## src/rtl/serial_sub_pkg.sv

```systemverilog
`default_nettype none
// ==========================================================================
// serial_sub_pkg : shared state encoding and counter sizing, serial subtractor
// Revision 1.0
// ==========================================================================
package serial_sub_pkg;

  typedef enum logic [1:0] {
    S_IDLE = 2'd0,
    S_RUN  = 2'd1,
    S_DONE = 2'd2
  } state_t;

  // One spare bit keeps WIDTH=1 and powers of two on the same compare path.
  function automatic int cnt_width(input int w);
    return $clog2(w) + 1;
  endfunction

endpackage
`default_nettype wire

```

## src/rtl/Full_Subractor.sv

```systemverilog
`default_nettype none
// ==========================================================================
// Full_Subractor : one-bit full subtractor cell, Diff = a-b-c, Borrow out
// Revision 1.0
// ==========================================================================
module Full_Subractor (
  input  logic a,
  input  logic b,
  input  logic c,
  output logic Diff,
  output logic Borrow
);

  assign Diff   = a ^ b ^ c;
  assign Borrow = (~a & b) | (~(a ^ b) & c);

endmodule
`default_nettype wire

```

## src/rtl/serial_subtractor.sv

```systemverilog
`default_nettype none
// ==========================================================================
// serial_subtractor : bit-serial A-B-bin, LSB first, start/done handshake
// Revision 1.0
// ==========================================================================
module serial_subtractor
  import serial_sub_pkg::*;
#(
  parameter int WIDTH = 8
) (
  input  logic             clk,
  input  logic             rst_n,
  input  logic             start,
  input  logic [WIDTH-1:0] a_in,
  input  logic [WIDTH-1:0] b_in,
  input  logic             bin,
  output logic [WIDTH-1:0] diff,
  output logic             bout,
  output logic             busy,
  output logic             done
);

  localparam int CW = cnt_width(WIDTH);
  localparam logic [CW-1:0] LAST_CNT = CW'(WIDTH - 1);

  state_t           state_q;
  logic [WIDTH-1:0] sa_q;
  logic [WIDTH-1:0] sb_q;
  logic             brw_q;
  logic [CW-1:0]    cnt_q;
  logic [CW-1:0]    cnt_d;
  logic [WIDTH-1:0] diff_q;
  logic [WIDTH-1:0] diff_d;
  logic             bout_q;
  logic             busy_q;
  logic             done_q;
  logic             cell_diff;
  logic             cell_borrow;

  Full_Subractor u_cell (
    .a      (sa_q[0]),
    .b      (sb_q[0]),
    .c      (brw_q),
    .Diff   (cell_diff),
    .Borrow (cell_borrow)
  );

  assign cnt_d = cnt_q + CW'(1);

  // Result bits enter at the MSB so the LSB-first stream lands in place.
  generate
    if (WIDTH == 1) begin : g_diff_w1
      assign diff_d = cell_diff;
    end else begin : g_diff_wn
      assign diff_d = {cell_diff, diff_q[WIDTH-1:1]};
    end
  endgenerate

  always_ff @(posedge clk) begin
    if (!rst_n) begin
      state_q <= S_IDLE;
      sa_q    <= '0;
      sb_q    <= '0;
      brw_q   <= 1'b0;
      cnt_q   <= '0;
      diff_q  <= '0;
      bout_q  <= 1'b0;
      busy_q  <= 1'b0;
      done_q  <= 1'b0;
    end else begin
      case (state_q)
        S_RUN: begin
          diff_q <= diff_d;
          sa_q   <= sa_q >> 1;
          sb_q   <= sb_q >> 1;
          brw_q  <= cell_borrow;
          cnt_q  <= cnt_d;
          if (cnt_q == LAST_CNT) begin
            state_q <= S_DONE;
            bout_q  <= cell_borrow;
            done_q  <= 1'b1;
            busy_q  <= 1'b0;
          end
        end
        // IDLE, DONE and the unused encoding all behave as "ready to accept".
        default: begin
          done_q <= 1'b0;
          if (start) begin
            sa_q    <= a_in;
            sb_q    <= b_in;
            brw_q   <= bin;
            cnt_q   <= '0;
            diff_q  <= '0;
            busy_q  <= 1'b1;
            state_q <= S_RUN;
          end else begin
            state_q <= S_IDLE;
          end
        end
      endcase
    end
  end

  assign diff = diff_q;
  assign bout = bout_q;
  assign busy = busy_q;
  assign done = done_q;

endmodule
`default_nettype wire
```

## config.mk

```make
export PLATFORM = asap7
export DESIGN_NAME = serial_subtractor
export DESIGN_NICKNAME = d
export VERILOG_FILES = /design/src/rtl/serial_sub_pkg.sv /design/src/rtl/Full_Subractor.sv /design/src/rtl/serial_subtractor.sv
export SDC_FILE = /design/constraint.sdc
export NUM_CORES = 1
export LEC_CHECK = 0
export ABC_AREA = 0
export BUFFER_PORTS_ARGS = -buffer_cell BUFx2_ASAP7_75t_R
export CAP_MARGIN = 10
export CORE_UTILIZATION = 29
export CORNER = TC
export DETAILED_ROUTE_END_ITERATION = 12
export HOLD_SLACK_MARGIN = 2.0
export PLACE_DENSITY_LB_ADDON = 0.1
export RECOVER_POWER = 25
export SLEW_MARGIN = 10
export SYNTH_ARGS = -nofsm -noshare
export SYNTH_HDL_FRONTEND = slang
export SYNTH_HIERARCHICAL = 1
export SYNTH_MINIMUM_KEEP_SIZE = 0
export SYNTH_SLANG_ARGS = --single-unit
```

## constraint.sdc

```tcl
# times in ps, capacitances in fF
create_clock -name clk -period 210 [get_ports clk]
set_input_delay 10.5 -clock clk [delete_from_list [all_inputs] [get_ports clk]]
set_output_delay 10.5 -clock clk [all_outputs]
set_load 2 [all_outputs]
```

==> flow_summary.json, run 1 <==
{
  "status": "finished clean",
  "crit_type": "flop to flop",
  "yosysTopAreaCell": "DFFHQNx1",
  "fin_crit_sh_pct": 96.9,
  "clkSinkCount": 34,
  "antenna_cells": 0,
  "grt_pass1_wl_um": 783,
  "area_delta_synth_final_pct": 19.1,
  "ios": 31,
  "num_vias": 1708,
  "ir_worst_vdd_v": 0.00297,
  "slowest_delay_ps": 58,
  "min_path_type": "primary input to flop",
  "root_buffer": "BUFx2",
  "start_util_pct": 29.7,
  "skew_ps": 4.81,
  "worstRegToRegCells": 6,
  "crit_fanout": 2,
  "cts_max_path_buffers": 2,
  "synth.distinct_cells": 27,
  "cts_tree": "done",
  "hold_depth": 4,
  "yosysWarnings": 33,
  "synthTopCellsByArea": "DFFHQNx1 (41%), OA211x2 (9.2%), AND2x2 (7.3%)",
  "r2r_slack_ps": 6,
  "finalSetupViolCount": 0,
  "synth_top_area_share_pct": 41.2,
  "dieArea_sq_um": 123,
  "synth_seq_cells": 34,
  "core_sq_um": 80.8,
  "max_freq_ghz": 4.91,
  "synth-seq-area-share_pct": 41.2,
  "crit_chain": "INVx2 > INVx3 > FAx1 > INVx3 > OR5x1 > OA211x2",
  "clkTransAtPathRegs_ps": 34,
  "regToRegStartpoint": "sa_q[0]",
  "worst_slew_pin_slew_ps": 76.8,
  "r2r-end": "bout",
  "drt_iter0_drc": 50,
  "clk_latency_ps": 52,
  "hold_viol_final": 0,
  "seqPwrFrac_pct": 51.9,
  "gp_congestion": 0.500,
  "drcViolationCount": 0,
  "h-tree-depth": 2,
  "arrival_ps": 253,
  "final_cells": 292,
  "grtUsageTotal_pct": 5.01,
  "relSlewSlack_pct": 76.0,
  "drive_gt1_share_pct": 43.8,
  "dp.cells": 283,
  "cap_violations": 0,
  "synth_flop_cell": "DFFHQNx1",
  "numCtsBuffers": 5,
  "die_width_um": 11.1,
  "min_to": "busy",
  "hold_start": "rst_n",
  "io_buffers": 30,
  "syn_area_per_cell_sq_um": 0.126,
  "viasPerCell": 5.85,
  "fin_crit_ps": 204,
  "switchingPower_uw": 102,
  "worstSetupEndpointType": "flop",
  "grt-ovfl-total": 0,
  "cp_data_required_time_ps": 259,
  "num_rows": 33,
  "multi_input_comb_area_sq_um": 10.9,
  "start_kind": "flop",
  "syn_area_sq_um": 24.0,
  "syn-num-nets": 212,
  "netSwitchingFraction_pct": 25.8,
  "routed_wirelength_um": 480,
  "grt_max_degree": 26,
  "die_h_um": 11.1,
  "p_leak_nw": 24.5,
  "setup_tns_ps": 0,
  "firstDrtPassIters": 3,
  "async_flop_share_pct": 0,
  "intPower_uw": 294,
  "wl_per_cell_um": 1.64,
  "fin_nets": 246,
  "final.fill_count": 438,
  "ant_nets": 0,
  "slowest_stage": "DFFHQNx1",
  "rsz0062_at_grt": "false",
  "p_comb_share_pct": 17.0,
  "synth_cells": 191,
  "dp_hpwl_um": 321,
  "first_global_vias": 1670,
  "clkPwrFrac_pct": 31.0,
  "powerDensity_nw_per_um2": 13900,
  "seq_area_sq_um": 9.91,
  "cpMostUsedCell": "INVx3",
  "finalMaxSlewViolations": 0
}
-- synth_stat cells, types with 2 or more instances --
| master | number |
|---|---|
| BUFx2 | 6 |
| AND4x1 | 3 |
| BUFx6f | 3 |
| OA21x2 | 2 |
| BUFx3 | 4 |
| OAI22x1 | 8 |
| OR3x1 | 18 |
| AOI211x1 | 2 |
| INVx1 | 34 |
| INVx2 | 2 |
| AND3x1 | 4 |
| INVx3 | 2 |
| AND2x2 | 20 |
| AO21x1 | 19 |
| OA211x2 | 19 |
| DFFHQNx1 | 34 |
-- power groups by stage --
stage,Combinational [mW],Sequential [mW],Clock [mW]
after floorplan,0.0552,0.214,0
after global placement,0.0681,0.214,0
after detailed placement,0.0677,0.214,0
after CTS,0.0684,0.206,0.126
after global routing,0.0718,0.206,0.132
final,0.0676,0.206,0.123
-- worst max path at each step --
stage / start / endpoint / slack, ps / depth (start not counted)
6_report: sa_q[0] / bout / 6 / 6
3_5_place_dp: sa_q[0] / bout / 8 / 6
4_1_cts: sa_q[0] / bout / 3 / 6
2_1_floorplan: sa_q[0] / bout / 13 / 6
3_3_place_gp: sa_q[0] / bout / 10 / 6
5_1_grt: sa_q[0] / bout / 2 / 6
-- area by class of cell --
cell class                 count  share of cell area (%)
multi-input combinational    104                    38.2
sequential                    34                    34.6
timing repair buffer          41                    11.3
tap                           66                    6.72
inverter                      39                    6.47
clock buffer                   8                    2.65
-- kinds of logic (layout without fill, tap and decap cells) --
family,after synthesis,count (layout),share of synthesized area [%]
AOI/OAI and AO/OA,54,54,26.1
buffers and inverters,53,88,13.2
and+or+nand+nor,49,49,18.6
DFF,34,34,41.2
adders and majority gates,1,1,0.849
-- metal layers --
metal,wire length [um],vias to the layer above,share of wire [%],track usage [%]
M7,0,-,0,0
M6,0,0,0,0
M5,20,0,4.2,1.91
M4,27,23,5.6,1.81
M3,213,64,44,9.31
M2,217,915,45,11.5
M1,-,706,-,-
-- metrics by stage --
step | worst slack, ps | power, mW | hold WS [ps] | util, % | instance area, sq um
after detailed placement | 8.47 | 0.282 | 51.1 | 34.4 | 27.8
after global placement | 9.84 | 0.282 | 51.6 | 34.4 | 27.8
after global routing | 2.02 | 0.410 | 4.10 | 35.4 | 28.6
after CTS | 3.33 | 0.401 | 4.36 | 35.4 | 28.6
after floorplan | 12.7 | 0.270 | 17.5 | - | 24.0
final | 6.49 | 0.397 | 5.60 | 35.4 | 28.6
-- sequential cells by signal (all words and copies together) (netlist names) --
signal / cells
state_q: 2
cnt_q: 4
bout: 1
diff: 8
busy: 1
brw_q: 1
sb_q: 8
done: 1
sa_q: 8
-- cells in the final DEF, fill, tap and decap left out, drive strengths merged, types with 2 or more instances in the layout --
| master | netlist | routed |
|---|---|---|
| OA211 | 19 | 19 |
| AND2 | 20 | 20 |
| AND4 | 4 | 4 |
| OAI22 | 8 | 8 |
| OA21 | 2 | 2 |
| BUF | 14 | 49 |
| DFFHQN | 34 | 34 |
| OR3 | 18 | 18 |
| AOI211 | 2 | 2 |
| INV | 39 | 39 |
| AND3 | 4 | 4 |
| AO21 | 19 | 19 |
-- worst max-delay path: cells and delay by family (launching register included) --
kind,cells,cell delay (ps)
adders and majority gates,1,28
DFF,1,58
and+or+nand+nor,1,45
AOI/OAI and AO/OA,1,36
buffers and inverters,3,33
-- what timing repair did --
action / in CTS / in global routing
hold buffers: 1 / 0
setup buffers: 0 / 0
endpoints found under the setup margin: 0 / 1
hold endpoints to repair: 2 / 0
resized for setup: 0 / 1
Note: power is estimated with default switching activity, not from simulation.
==> run 2, diff against run 1 <==
CORE_UTILIZATION = 45   (was 29)
MAX_ROUTING_LAYER = M5   (was not set)
==> flow_summary.json, run 2 (synthesized netlist as in run 1, its figures left out) <==
{
  "status": "finished clean",
  "arrival_ps": 256,
  "dr_wl_m4_um": 23,
  "cpMostUsedCell": "INVx3",
  "grt_pass1_wl_um": 725,
  "totalPowerFinal_uw": 405,
  "cp_data_required_time_ps": 264,
  "start_util_pct": 47.3,
  "fin_crit_ps": 202,
  "cts_tree": "done",
  "finalSetupViolCount": 0,
  "crit_fanout": 2,
  "firstDrtPassIters": 4,
  "cap_violations": 0,
  "num_rows": 26,
  "wl_m2_um": 179,
  "fin_crit_sh_pct": 96.2,
  "cts_max_path_buffers": 2,
  "hold_viol_final": 0,
  "dp_hpwl_um": 287,
  "clk_latency_ps": 51,
  "finalMaxSlewViolations": 0,
  "ir_worst_vdd_v": 0.00307,
  "first_global_vias": 1691,
  "root_buffer": "BUFx2",
  "core_sq_um": 50.8,
  "relSlewSlack_pct": 75.5,
  "dieArea_sq_um": 86.7,
  "final.fill_count": 289,
  "drive_gt1_share_pct": 42.9,
  "fin_nets": 244,
  "die_width_um": 9.31,
  "grtUsageTotal_pct": 8.27,
  "wl_per_cell_um": 1.51,
  "skew_ps": 4.04,
  "area_delta_synth_final_pct": 16.8,
  "io_buffers": 30,
  "gp_congestion": 0.535,
  "grt-ovfl-total": 0,
  "numCtsBuffers": 5,
  "routed_wirelength_um": 416,
  "drt_iter0_drc": 33,
  "ant_nets": 0,
  "h-tree-depth": 2,
  "cts_setup_buffers": 0,
  "die_h_um": 9.31,
  "num_vias": 1698,
  "slowest_stage": "DFFHQNx1",
  "start_kind": "flop",
  "min_path_type": "primary input to flop",
  "final_common_cell": "BUFx2",
  "slowest_delay_ps": 54,
  "cts-resized-gates": 0,
  "powerDensity_nw_per_um2": 14400,
  "crit_type": "flop to flop",
  "antenna_cells": 0,
  "clkSinkCount": 34,
  "worst_slew_pin_slew_ps": 78.4,
  "max_freq_ghz": 4.95,
  "viasPerCell": 6.15,
  "clkTransAtPathRegs_ps": 34,
  "setup_tns_ps": 0,
  "drcViolationCount": 0,
  "rsz0062_at_grt": "false",
  "cp_top_family": "flip-flops",
  "ios": 31,
  "worstSetupEndpointType": "flop",
  "path_buf_inv": 3,
  "m3_length_um": 201,
  "crit_chain": "INVx1 > INVx3 > FAx1 > INVx3 > OR5x1 > OA211x2",
  "final_cell_mix": "BUFx2 (36), INVx1 (34), DFFHQNx1 (34), AND2x2 (20)",
  "grt_max_degree": 26,
  "p_leak_nw": 24.2
}
## run 2: layout make-up
cell class / instances / area [sq um] / share of cell area, %
inverter: 39 / 1.84 / 6.54
multi-input combinational: 104 / 10.9 / 39.0
clock buffer: 7 / 0.773 / 2.75
sequential: 34 / 9.91 / 35.3
tap: 52 / 1.52 / 5.40
clock inverter: 1 / 0.0729 / 0.260
timing repair buffer: 39 / 3.02 / 10.7
## run 2: power breakdown
| group | switching, mW | internal [mW] |
|---|---|---|
| Sequential | 0.00425 | 0.202 |
| Combinational | 0.0317 | 0.0348 |
| Clock | 0.0664 | 0.0659 |
## run 2: worst min-delay path: cells and delay by family
kind / cells / cell delay, ps
AO/OA/AOI/OAI: 1 / 13
buffers and inverters: 3 / 49
## run 2: final timing paths
| kind | cells after the start | slack [ps] | endpoint | from |
|---|---|---|---|---|
| max | 6 | 8 | bout | sa_q[0] |
| min | 4 | 5 | state_q[0] | rst_n |
| min reg2reg | 1 | 52 | diff[0] | diff[0] |
| max reg2reg | 6 | 8 | bout | sa_q[0] |
## run 2: layer usage
metal / track usage, % / vias to the layer above / share of wire (%)
M7: - / - / 0
M6: - / 0 / 0
M5: 1.81 / 0 / 2.9
M4: 2.06 / 22 / 5.5
M3: 13.0 / 74 / 48
M2: 14.0 / 900 / 43
M1: - / 702 / -
## run 2: through the flow
step                area (sq um)  util, %  cells  setup WS (ps)  hold WS (ps)
finish                      28.1     55.3    276           7.91          4.96
CTS                         28.1     55.3    276           7.43          3.62
floorplan                   24.0        -    191           12.7          17.5
global placement            27.2     53.5    267           9.47          47.2
detailed placement          27.2     53.5    267           9.20          48.8
global route                28.1     55.3    276           4.22          3.80
## run 2: timing repair
item                                    CTS  global route
endpoints found under the setup margin    0             0
endpoints found under the hold margin     2             0
hold buffers                              1             0
==> run 3, diff against run 2 <==
CORE_ASPECT_RATIO = 0.8   (was not set)
GPL_TIMING_DRIVEN = 0   (was not set)
==> flow_summary.json, run 3 (synthesized netlist as in run 1, its figures left out) <==
{
  "numCtsBuffers": 5,
  "final.fill_count": 287,
  "cts_tree": "done",
  "relSlewSlack_pct": 83.4,
  "final_common_cell": "BUFx2",
  "drive_gt1_share_pct": 46.0,
  "clkTransAtPathRegs_ps": 33,
  "io_buffers": 29,
  "intPower_uw": 290,
  "crit_fanout": 2,
  "switchingPower_uw": 103,
  "crit_chain": "INVx2 > INVx3 > FAx1 > INVx3 > OR5x1 > OA211x2",
  "num_rows": 23,
  "clkSinkCount": 34,
  "grt_max_degree": 11,
  "grt-ovfl-total": 0,
  "finalSetupViolCount": 0,
  "netSwitchingFraction_pct": 26.1,
  "clk_latency_ps": 52,
  "powerDensity_nw_per_um2": 13700,
  "ant_nets": 0,
  "p_leak_nw": 25.4,
  "clkPwrFrac_pct": 29.3,
  "die_width_um": 10.2,
  "cp_data_required_time_ps": 259,
  "num_vias": 1768,
  "finalMaxSlewViolations": 0,
  "ios": 31,
  "min_path_type": "primary input to flop",
  "worst_slew_pin_slew_ps": 53.1,
  "fin_crit_ps": 208,
  "rsz0062_at_grt": "true",
  "cts_max_path_buffers": 2,
  "arrival_ps": 257,
  "setup_tns_ps": 0,
  "routed_wirelength_um": 461,
  "skew_ps": 4.50,
  "hold_viol_final": 0,
  "start_kind": "flop",
  "worstSetupEndpointType": "flop",
  "slowest_stage": "DFFHQNx1",
  "fin_nets": 255,
  "seqPwrFrac_pct": 52.6,
  "status": "finished clean",
  "wl_m2_um": 191,
  "area_delta_synth_final_pct": 19.7,
  "slowest_delay_ps": 58,
  "final_cell_mix": "BUFx2 (44), INVx1 (34), DFFHQNx1 (33), AND2x2 (20)",
  "grt_pass1_wl_um": 750,
  "dieArea_sq_um": 86.8,
  "cpMostUsedCell": "INVx3",
  "h-tree-depth": 2,
  "die_h_um": 8.54,
  "dp.cells": 266,
  "drt_iter0_drc": 36,
  "dp_slack_ps": -0.220,
  "start_util_pct": 47.8,
  "fin_hold_ws_ps": 3.79,
  "antenna_cells": 0,
  "fin_crit_sh_pct": 99.0,
  "core_sq_um": 50.3,
  "drcViolationCount": 0,
  "setup_ws_ps": 2.10,
  "dr_wl_m4_um": 42,
  "wl_per_cell_um": 1.64,
  "cap_violations": 0,
  "grtUsageTotal_pct": 9.11,
  "crit_type": "flop to flop",
  "top_layer": "M5",
  "viasPerCell": 6.29,
  "m3_length_um": 206,
  "gp_congestion": 0.529,
  "dp_hpwl_um": 327,
  "root_buffer": "BUFx2",
  "final_cells": 281,
  "path_buf_inv": 3,
  "ir_worst_vdd_v": 0.00485,
  "firstDrtPassIters": 2,
  "cp_top_family": "flip-flops",
  "max_freq_ghz": 4.81,
  "p_comb_share_pct": 18.1,
  "first_global_vias": 1646
}
==> run 3: worst register-to-register path, delay by kind of cell (launching register included) <==
| family | cells | stage delay, ps |
|---|---|---|
| adders and majority gates | 1 | 30 |
| and+or+nand+nor | 1 | 45 |
| AOI/OAI and AO/OA | 1 | 36 |
| DFF | 1 | 58 |
| buffers and inverters | 3 | 36 |
==> run 3: per-layer routing <==
layer / track usage [%] / vias to the layer above
M6: - / 0
M3: 12.4 / 101
M4: 2.68 / 24
M5: 2.99 / 0
M2: 16.3 / 919
M7: - / -
M1: - / 724
==> run 3: repair_timing <==
item / CTS / global route
setup buffers: 2 / 2
endpoints found under the hold margin: 6 / 2
resized for setup: 0 / 2
endpoints found under the setup margin: 10 / 1
gates cloned: 0 / 0
pin swaps: 1 / 1
hold buffers: 1 / 2
==> run 3: cell type report <==
class	instances	area (sq um)	area share, %
tap	46	1.34	4.66
buffer	14	1.34	4.66
multi-input combinational	104	10.9	38.0
sequential	34	9.93	34.5
inverter	39	1.84	6.38
timing repair buffer	36	2.67	9.27
clock buffer	8	0.714	2.48
==> run 3: worst paths after layout <==
path	startpoint	endpoint	slack, ps	depth (start not counted)
hold / removal	rst_n	cnt_q[3]	4	3
setup reg to reg	sa_q[0]	bout	2	6
hold reg to reg	diff[0]	diff[0]	53	1
setup / recovery	sa_q[0]	bout	2	6
==> run 3: stage by stage <==
step	utilization, %	area [sq um]	power, mW
floorplan	-	24.0	0.270
global placement	54.7	27.5	0.282
detailed placement	54.7	27.5	0.283
CTS	56.6	28.5	0.392
global route	57.2	28.8	0.404
finish	57.2	28.8	0.393
==> run 3: power by group through the flow <==
stage               Sequential (mW)  Combinational, mW  Clock, mW
finish                        0.207             0.0712      0.115
floorplan                     0.214             0.0552          0
detailed placement            0.215             0.0677          0
global route                  0.207             0.0749      0.122
global placement              0.215             0.0670          0
CTS                           0.207             0.0695      0.116
